`src/rtl/mem_port_arbiter.sv`:
```
// Arbitrates one external memory bus between the fetch (IF) and load/store (MEM) ports.
// Only one bus transaction is outstanding at a time; MEM has priority with starvation relief for IF.
module mem_port_arbiter #(
  parameter int ADDR_W       = 64,
  parameter int DATA_W       = 64,
  parameter int STARVE_LIMIT = 4
) (
  input  logic                clk,
  input  logic                rst,
  input  logic                if_req_valid,
  input  logic [ADDR_W-1:0]   if_req_addr,
  output logic                if_req_ready,
  input  logic                if_kill,
  output logic                if_resp_valid,
  output logic [DATA_W-1:0]   if_resp_data,
  input  logic                mem_req_valid,
  input  logic [ADDR_W-1:0]   mem_req_addr,
  input  logic                mem_req_we,
  input  logic [DATA_W-1:0]   mem_req_wdata,
  input  logic [DATA_W/8-1:0] mem_req_wstrb,
  output logic                mem_req_ready,
  output logic                mem_resp_valid,
  output logic [DATA_W-1:0]   mem_resp_data,
  output logic                bus_req_valid,
  output logic [ADDR_W-1:0]   bus_req_addr,
  output logic                bus_req_we,
  output logic [DATA_W-1:0]   bus_req_wdata,
  output logic [DATA_W/8-1:0] bus_req_wstrb,
  input  logic                bus_req_ready,
  input  logic                bus_resp_valid,
  input  logic [DATA_W-1:0]   bus_resp_data,
  output logic                busy
);

  // state   | meaning
  // ST_IDLE | no transaction outstanding; arbitrate IF/MEM requests
  // ST_ADDR | bus_req_valid asserted, waiting for bus_req_ready
  // ST_RESP | request accepted by bus, waiting for bus_resp_valid

  localparam int STRB_W = DATA_W / 8;
  localparam int CNT_W  = 4;
  localparam logic [CNT_W-1:0] STARVE_MAX = CNT_W'(STARVE_LIMIT);

  typedef enum logic [1:0] {
    ST_IDLE = 2'd0,
    ST_ADDR = 2'd1,
    ST_RESP = 2'd2
  } state_t;

  state_t              state_q, state_d;
  logic                owner_mem_q, owner_mem_d;
  logic                killed_q, killed_d;
  logic [CNT_W-1:0]    starve_cnt_q, starve_cnt_d;
  logic [ADDR_W-1:0]   bus_req_addr_q, bus_req_addr_d;
  logic                bus_req_we_q, bus_req_we_d;
  logic [DATA_W-1:0]   bus_req_wdata_q, bus_req_wdata_d;
  logic [STRB_W-1:0]   bus_req_wstrb_q, bus_req_wstrb_d;
  logic                if_resp_valid_q, if_resp_valid_d;
  logic [DATA_W-1:0]   if_resp_data_q, if_resp_data_d;
  logic                mem_resp_valid_q, mem_resp_valid_d;
  logic [DATA_W-1:0]   mem_resp_data_q, mem_resp_data_d;

  logic ifc;
  logic grant_if;
  logic grant_mem;

  // A killed fetch never competes for the bus.
  always_comb begin
    ifc       = if_req_valid & ~if_kill;
    grant_if  = 1'b0;
    grant_mem = 1'b0;
    if (state_q == ST_IDLE) begin
      if (mem_req_valid && ifc) begin
        grant_if  = (starve_cnt_q == STARVE_MAX);
        grant_mem = (starve_cnt_q != STARVE_MAX);
      end else begin
        grant_if  = ifc;
        grant_mem = mem_req_valid;
      end
    end
  end

  always_comb begin
    state_d          = state_q;
    owner_mem_d      = owner_mem_q;
    killed_d         = killed_q;
    starve_cnt_d     = starve_cnt_q;
    bus_req_addr_d   = bus_req_addr_q;
    bus_req_we_d     = bus_req_we_q;
    bus_req_wdata_d  = bus_req_wdata_q;
    bus_req_wstrb_d  = bus_req_wstrb_q;
    if_resp_valid_d  = 1'b0;
    if_resp_data_d   = if_resp_data_q;
    mem_resp_valid_d = 1'b0;
    mem_resp_data_d  = mem_resp_data_q;

    case (state_q)
      ST_IDLE: begin
        if (!ifc) begin
          starve_cnt_d = '0;
        end
        if (grant_if) begin
          bus_req_addr_d  = if_req_addr;
          bus_req_we_d    = 1'b0;
          bus_req_wdata_d = '0;
          bus_req_wstrb_d = '0;
          owner_mem_d     = 1'b0;
          killed_d        = 1'b0;
          starve_cnt_d    = '0;
          state_d         = ST_ADDR;
        end else if (grant_mem) begin
          bus_req_addr_d  = mem_req_addr;
          bus_req_we_d    = mem_req_we;
          bus_req_wdata_d = mem_req_wdata;
          bus_req_wstrb_d = mem_req_wstrb;
          owner_mem_d     = 1'b1;
          killed_d        = 1'b0;
          if (ifc && (starve_cnt_q != STARVE_MAX)) begin
            starve_cnt_d = starve_cnt_q + 1'b1;
          end
          state_d = ST_ADDR;
        end
      end

      ST_ADDR: begin
        if (!owner_mem_q && if_kill) begin
          killed_d = 1'b1;
        end
        if (bus_req_ready) begin
          state_d = ST_RESP;
        end
      end

      ST_RESP: begin
        if (!owner_mem_q && if_kill) begin
          killed_d = 1'b1;
        end
        if (bus_resp_valid) begin
          state_d = ST_IDLE;
          if (owner_mem_q) begin
            mem_resp_valid_d = 1'b1;
            mem_resp_data_d  = bus_req_we_q ? '0 : bus_resp_data;
          end else if (!(killed_q || if_kill)) begin
            // A kill arriving with the response still drops it.
            if_resp_valid_d = 1'b1;
            if_resp_data_d  = bus_resp_data;
          end
        end
      end

      default: begin
        state_d = ST_IDLE;
      end
    endcase
  end

  always_ff @(posedge clk or negedge rst) begin
    if (!rst) begin
      state_q          <= ST_IDLE;
      owner_mem_q      <= 1'b0;
      killed_q         <= 1'b0;
      starve_cnt_q     <= '0;
      bus_req_addr_q   <= '0;
      bus_req_we_q     <= 1'b0;
      bus_req_wdata_q  <= '0;
      bus_req_wstrb_q  <= '0;
      if_resp_valid_q  <= 1'b0;
      if_resp_data_q   <= '0;
      mem_resp_valid_q <= 1'b0;
      mem_resp_data_q  <= '0;
    end else begin
      state_q          <= state_d;
      owner_mem_q      <= owner_mem_d;
      killed_q         <= killed_d;
      starve_cnt_q     <= starve_cnt_d;
      bus_req_addr_q   <= bus_req_addr_d;
      bus_req_we_q     <= bus_req_we_d;
      bus_req_wdata_q  <= bus_req_wdata_d;
      bus_req_wstrb_q  <= bus_req_wstrb_d;
      if_resp_valid_q  <= if_resp_valid_d;
      if_resp_data_q   <= if_resp_data_d;
      mem_resp_valid_q <= mem_resp_valid_d;
      mem_resp_data_q  <= mem_resp_data_d;
    end
  end

  assign if_req_ready   = grant_if;
  assign mem_req_ready  = grant_mem;
  assign if_resp_valid  = if_resp_valid_q;
  assign if_resp_data   = if_resp_data_q;
  assign mem_resp_valid = mem_resp_valid_q;
  assign mem_resp_data  = mem_resp_data_q;
  assign bus_req_valid  = (state_q == ST_ADDR);
  assign bus_req_addr   = bus_req_addr_q;
  assign bus_req_we     = bus_req_we_q;
  assign bus_req_wdata  = bus_req_wdata_q;
  assign bus_req_wstrb  = bus_req_wstrb_q;
  assign busy           = (state_q != ST_IDLE);

endmodule

```
`config.mk`:
```
export PLATFORM = asap7
export DESIGN_NAME = mem_port_arbiter
export DESIGN_NICKNAME = d
export VERILOG_FILES = /design/src/rtl/mem_port_arbiter.sv
export SDC_FILE = /design/constraint.sdc
export NUM_CORES = 1
export LEC_CHECK = 0
export BUFFER_PORTS_ARGS = -buffer_cell BUFx2_ASAP7_75t_R
export CORE_MARGIN = 3
export CORE_UTILIZATION = 48
export CORNER = BC
export CTS_BUF_LIST = BUFx4_ASAP7_75t_R
export CTS_CLUSTER_DIAMETER = 20
export DETAILED_ROUTE_END_ITERATION = 6
export HOLD_SLACK_MARGIN = 12.0
export PLACE_DENSITY = 0.78
export SLEW_MARGIN = 20
export SYNTH_ARGS = -nofsm -noshare
export SYNTH_HDL_FRONTEND = slang
export SYNTH_SLANG_ARGS = --single-unit
export TNS_END_PERCENT = 50
```
`constraint.sdc`:
```
# times in ps, capacitances in fF
create_clock -name clk -period 320 [get_ports clk]
set_input_delay 16 -clock clk [delete_from_list [all_inputs] [get_ports clk]]
set_output_delay 16 -clock clk [all_outputs]
set_load 5 [all_outputs]
```
==> metrics.txt, run 1 <==
status finished with violations; failing checks hold timing; Post-DRT Antenna Nets 0; Finished Cell Area 317 um2; global-route wire length before repair between 10000 and 15000 um; post-synthesis simple-gate area fraction 14.0%; gpl congestion roughly 0.59; Post-DP HPWL 4870 um; CTS H-tree depth 2; Min-Delay Path Class input pin to flip-flop; Startpoint Class flip-flop; max-cap violations 0; peak supply drop 9.95 mV; CP Capture Type primary output; ant diodes 0; Hold EP bus_req_wdata[33]; RR Startpoint state_q[0]; Synth Area per Inst 0.145 um2; Die Y around 26 um; Layout Skew 4.43 ps; Via density 7.28; area grow syn2layout 68.9%; Core ar. 383 um2; critical path data arrival time 301 ps; setup_tns 0 ps; TritonCTS Buffers 46; Die W 25.8 um; initial detailed-routing violation count 753; combinational family with the most area after synthesis compound AO/OA/AOI/OAI gates; initial core utilization 48.9%; Skew-Pair Late Insertion Delay 75 ps; CP delay by family, top buffers and inverters; Fmax 3160 MHz; post-synthesis adder-cell area fraction 0%; Final Net Count 3328; Crit Path Class flip-flop to primary output; P per Cell Area 27300 nW/um2; pre-CTS setup slack 86.8 ps; FF-to-FF End bus_req_addr[15]; Remaining DRCs 0; leakage approximately 0.15 uW; grt ovf 0; Slew @ Worst Pin 193 ps; FF-to-FF path depth 7; area post-placement 237 um2; crit path buf inv count 2; largest net degree at the start of global routing 134; post-synthesis compound-gate area fraction 18.9%; crit-path max cell delay 57 ps; # IOs 543; hold path depth 5; endpoints failing hold ~100; reg-to-reg slack, setup between 50 and 60 ps; Final Critical Period between 300 and 400 ps; vias in the first global route 17490; CP Cell Sequence NAND2x1, OR5x1, AND3x1, BUFx4, BUFx2; fraction of layout cells with a size suffix above 1 57.5%; fin. max-slew vios 0; Worst path depth 5; mapped cell area 188 um2; post-synthesis sequential area ratio 55.6%; Min Hold Slack -9.53 ps; HP Start mem_req_wdata[33]; post-synthesis xor/xnor area fraction 0.0855%; Die ar. 664 um2; drt pass-1 iters 4; synthesis warning total 1; slowest CP cell DFFASRHQNx1; Root Driver BUFx4; Worst Path Required around 300 ps; Final Cycle Share 99.0%; Final Setup Violations 0; PortBufs around 540; synthesized instance count 1290; RSZ-0062 raised after global routing yes; flops & latches, synth 275; Clock transition at path regs 16 ps; postcts setup bufs 0; clock buffer depth 3; total global routing track utilization 13.1%; Routed WL about 10000 um; clk sinks about 280; FP Rows just over 70; Final Non-Filler Cells 3231; CTS tree done; Cells after DPL roughly 2200; Slew headroom around two fifths; critical path fanouts, max 75; drt wl/cell 3.10 um; synth unique cells 27; final setup margin 3.33 ps; DR vias 23535
layout by cell type (no fill, tap or decap), drive strengths merged:
cell type,Yosys,routed
OR3,66,66
TIEHI,1,275
AO21,196,196
NOR2,5,5
AOI21,2,2
NAND2,4,4
BUF,113,1621
OA31,1,2
INV,280,294
AND4,1,1
DFFASRHQN,275,275
AO32,1,1
AND3,68,68
AO221,2,2
AND2,67,67
OR4,1,1
AO22,74,74
AND5,1,1
AOI211,1,1
XOR2,1,1
OA211,65,65
OR5,65,65
metal layers:
metal / part of all wire [%] / vias to the layer above / GRT usage (%) / wire, um
M7: 0.14 / - / 0 / 14
M2: 22 / 11519 / 22.8 / 2190
M1: - / 7590 / - / -
M6: 0.070 / 14 / 0 / 7
M3: 46 / 3707 / 24.5 / 4590
M5: 11 / 26 / 8.28 / 1070
M4: 21 / 679 / 9.41 / 2120
Yosys cell counts, drive strengths merged:
| cell | n | area (um2) |
|---|---|---|
| INV | 280 | 12.3 |
| DFFASRHQN | 275 | 104 |
| AO21 | 196 | 17.1 |
| BUF | 113 | 8.98 |
| AO22 | 74 | 9.75 |
| AND3 | 68 | 5.95 |
| AND2 | 67 | 5.92 |
| OR3 | 66 | 5.77 |
| OA211 | 65 | 7.58 |
| OR5 | 65 | 7.58 |
| NOR2 | 5 | 0.437 |
| NAND2 | 4 | 0.350 |
| AO221 | 2 | 0.292 |
| AOI21 | 2 | 0.233 |
| AND4 | 1 | 0.102 |
| AND5 | 1 | 0.117 |
| AO32 | 1 | 0.117 |
| AOI211 | 1 | 0.175 |
| OA31 | 1 | 0.219 |
| OR4 | 1 | 0.102 |
| TIEHI | 1 | 0.0437 |
| XOR2 | 1 | 0.160 |
cells by family (layout without fill, tap and decap cells):
logic type | after synthesis | count (layout)
buffers and inverters | 393 | 1915
AOI/OAI and AO/OA | 342 | 343
and+or+nand+nor | 278 | 278
DFF | 275 | 275
other | 1 | 275
xor gates and xnor gates | 1 | 1
registers in the layout, indices dropped and copies added, names as in the netlist:
signal,count
mem_resp_data,64
if_resp_data,64
bus_req_wstrb,8
state_q,2
bus_req_addr,64
if_resp_valid,1
owner_mem_q,1
starve_cnt_q,4
killed_q,1
bus_req_wdata,64
mem_resp_valid,1
bus_req_we,1
worst reg2reg max path, delay by kind of cell (launching register included):
family / cells / stage delay [ps]
flops: 1 / 59
simple gates: 2 / 108
compound gates: 1 / 21
buf+inv: 4 / 76
report_power, final:
group | internal (uW) | switching [uW] | total, uW
registers | 2160 | 288 | 2450
logic | 2240 | 2930 | 5170
clock network | 493 | 531 | 1020
through the flow:
step                      utilization [%]  total power, uW
after floorplan                         -             5350
after global placement               61.8             6420
after detailed placement             61.8             6450
after CTS                            72.4             7860
after global routing                 82.7             8780
final                                82.7             8640
area by class of cell:
type / instances / area [um2]
timing repair buffer: 1556 / 114
sequential: 275 / 104
inverter: 280 / 12.3
fill: 1080 / 66.3
tap: 144 / 4.20
clock buffer: 65 / 6.63
clock inverter: 14 / 0.846
tie: 275 / 12.0
multi-input combinational: 622 / 62.2
how the worst max path moves through the flow:
stage / startpoint / endpoint / slack [ps]
global route: starve_cnt_q[0] / if_req_ready / -2
detailed placement: state_q[0] / starve_cnt_q[2] / 87
floorplan: state_q[0] / bus_req_addr[0] / 128
CTS: starve_cnt_q[0] / if_req_ready / 4
global placement: starve_cnt_q[0] / if_req_ready / 86
finish: starve_cnt_q[0] / mem_req_ready / 3
what timing repair did:
action | in CTS | in global routing
setup endpoints to repair | 0 | 2
hold buffers | 450 | 539
resized for setup | 0 | 4
hold endpoints to repair | 499 | 254
(Power assumes the default switching activity.)
==> inputs of run 2 (changes only) <==
- SLEW_MARGIN: 20 -> unset
- clock period: 320 -> 390 ps (I/O delays scaled with it)
==> metrics.txt, run 2 (synthesis gave the netlist of run 1 again) <==
status finished with violations; failing checks hold timing; initial detailed-routing violation count 697; max-cap violations 0; # hold bufs at CTS 447; HP Start if_req_addr[9]; CP delay by family, top buffers and inverters; CTS tree done; Remaining DRCs 0; crit path buf inv count 2; RSZ-0062 raised after global routing no; commonest non-fill, non-tap cell in the layout BUFx2; FP Rows just over 70; area grow syn2layout 68.3%; Post-DRT Antenna Nets 0; endpoints failing hold 53; drt wl/cell ~3.1 um; Min Hold Slack -5.87 ps; CTS H-tree depth 2; Post-DP HPWL 4830 um; Worst path depth 5; Die W 25.8 um; Final Net Count 3320; Final Cycle Share about nine tenths; Finished Cell Area 316 um2; fin. max-slew vios 0; Crit Path Class flip-flop to primary output; # IOs 543; vias in the first global route 17358; P per Cell Area between 20000 and 25000 nW/um2; overall power between 7000 and 8000 uW; Fmax 2800 MHz; WL M3 4490 um; drt pass-1 iters 5; Routed WL roughly 9900 um; reg-to-reg slack, setup about 79 ps; Via density about 7.3; DR WL M4 roughly 2200 um; FF-to-FF path depth 5; CP Cell Sequence NAND2x1, OA31x2, NOR2x1, BUFx3, BUFx2; global-route wire length before repair between 10000 and 15000 um; Die ar. between 600 and 700 um2; Skew-Pair Late Insertion Delay between 70 and 80 ps; critical path data arrival time 337 ps; grt ovf 0; crit-path max cell delay between 70 and 80 ps; peak supply drop 6.97 mV; FF-to-FF End bus_req_wdata[26]; Startpoint Class flip-flop; Slew @ Worst Pin roughly 190 ps; Min-Delay Path Class input pin to flip-flop; Worst Path Required 371 ps; clk sinks 275; DR vias 23545; Final Critical Period between 300 and 400 ps; setup_tns 0 ps; RR Startpoint state_q[0]; largest net degree at the start of global routing 134; Hold EP bus_req_addr[9]; total global routing track utilization about 13%; PortBufs 542; hold path depth 4; Final Setup Violations 0; fill count 1122; leakage roughly 0.15 uW; critical path fanouts, max just under 50; Die Y 25.8 um; TritonCTS Buffers 47; CP Capture Type primary output; initial core utilization 48.9%; Layout Skew 6.14 ps; slowest CP cell OA31x2; Clock transition at path regs 14 ps; area post-placement 237 um2; Resized Gates After CTS 0; commonest cells after routing, fill and taps aside 1525 x BUFx2, 278 x INVx1, 275 x DFFASRHQNx1, 275 x TIEHIx1, 196 x AO21x1; postcts setup bufs 0; Core ar. 383 um2; clock buffer depth 3; Slew headroom about 40%; fraction of layout cells with a size suffix above 1 a little under three fifths; Root Driver BUFx4; gpl congestion 0.573; ant diodes 0; WL M2 2090 um
==> run 2: cell count changes in the layout (fill, tap and decap cells not counted) <==
cell,delta
INVx2,-7
BUFx2,-4
BUFx3,-2
BUFx4,-2
BUFx6f,-2
INVx3,+2
BUFx16f,+1
INVx4,-1
OA31x2,-1
==> run 2: routing by layer <==
layer  up-vias  global-route usage (%)  share of wire, %
M7           -                       0             0.081
M6          20                       0             0.060
M5          33                    7.99                11
M4         764                    9.27                22
M3        3801                    24.0                45
M2       11364                    22.9                21
M1        7563                       -                 -
==> run 2: per-stage QoR <==
step,utilization (%),std cells,hold slack [ps],worst slack [ps]
after detailed placement,61.7,2158,35.0,123
after floorplan,-,1564,2.60,198
after global placement,61.7,2158,34.8,124
final,82.4,3215,-5.87,33.1
after CTS,72.1,2677,-34.6,46.5
after global routing,82.4,3215,-10.9,32.7
==> run 2: worst reg2reg max path, stage delays in order, from the launching register on <==
cell and delay [ps]:
DFFASRHQNx1 59, AND2x4 39, AND3x1 105, BUFx6f 40
AO22x1 36, BUFx2 15
==> run 2: worst max path at each step <==
stage | startpoint | to
2_1_floorplan | state_q[0] | bus_req_addr[0]
4_1_cts | starve_cnt_q[0] | if_req_ready
5_1_grt | starve_cnt_q[0] | if_req_ready
6_report | starve_cnt_q[0] | if_req_ready
3_3_place_gp | state_q[0] | bus_req_wdata[28]
3_5_place_dp | state_q[0] | bus_req_wdata[25]
==> run 2: where the power goes <==
group	internal (uW)	leakage, uW	switching, uW	total [uW]
clock	394	0.00516	426	820
sequential	1770	0.0310	235	2010
combinational	1830	0.117	2400	4230
==> run 2: area by class of cell <==
| class | instances | area (um2) | area share, % |
|---|---|---|---|
| timing repair buffer | 1548 | 114 | 36.1 |
| clock buffer | 64 | 6.53 | 2.07 |
| clock inverter | 8 | 0.496 | 0.157 |
| tap | 144 | 4.20 | 1.33 |
| multi-input combinational | 621 | 62.0 | 19.6 |
| inverter | 280 | 12.3 | 3.89 |
| tie | 275 | 12.0 | 3.81 |
| sequential | 275 | 104 | 33.0 |
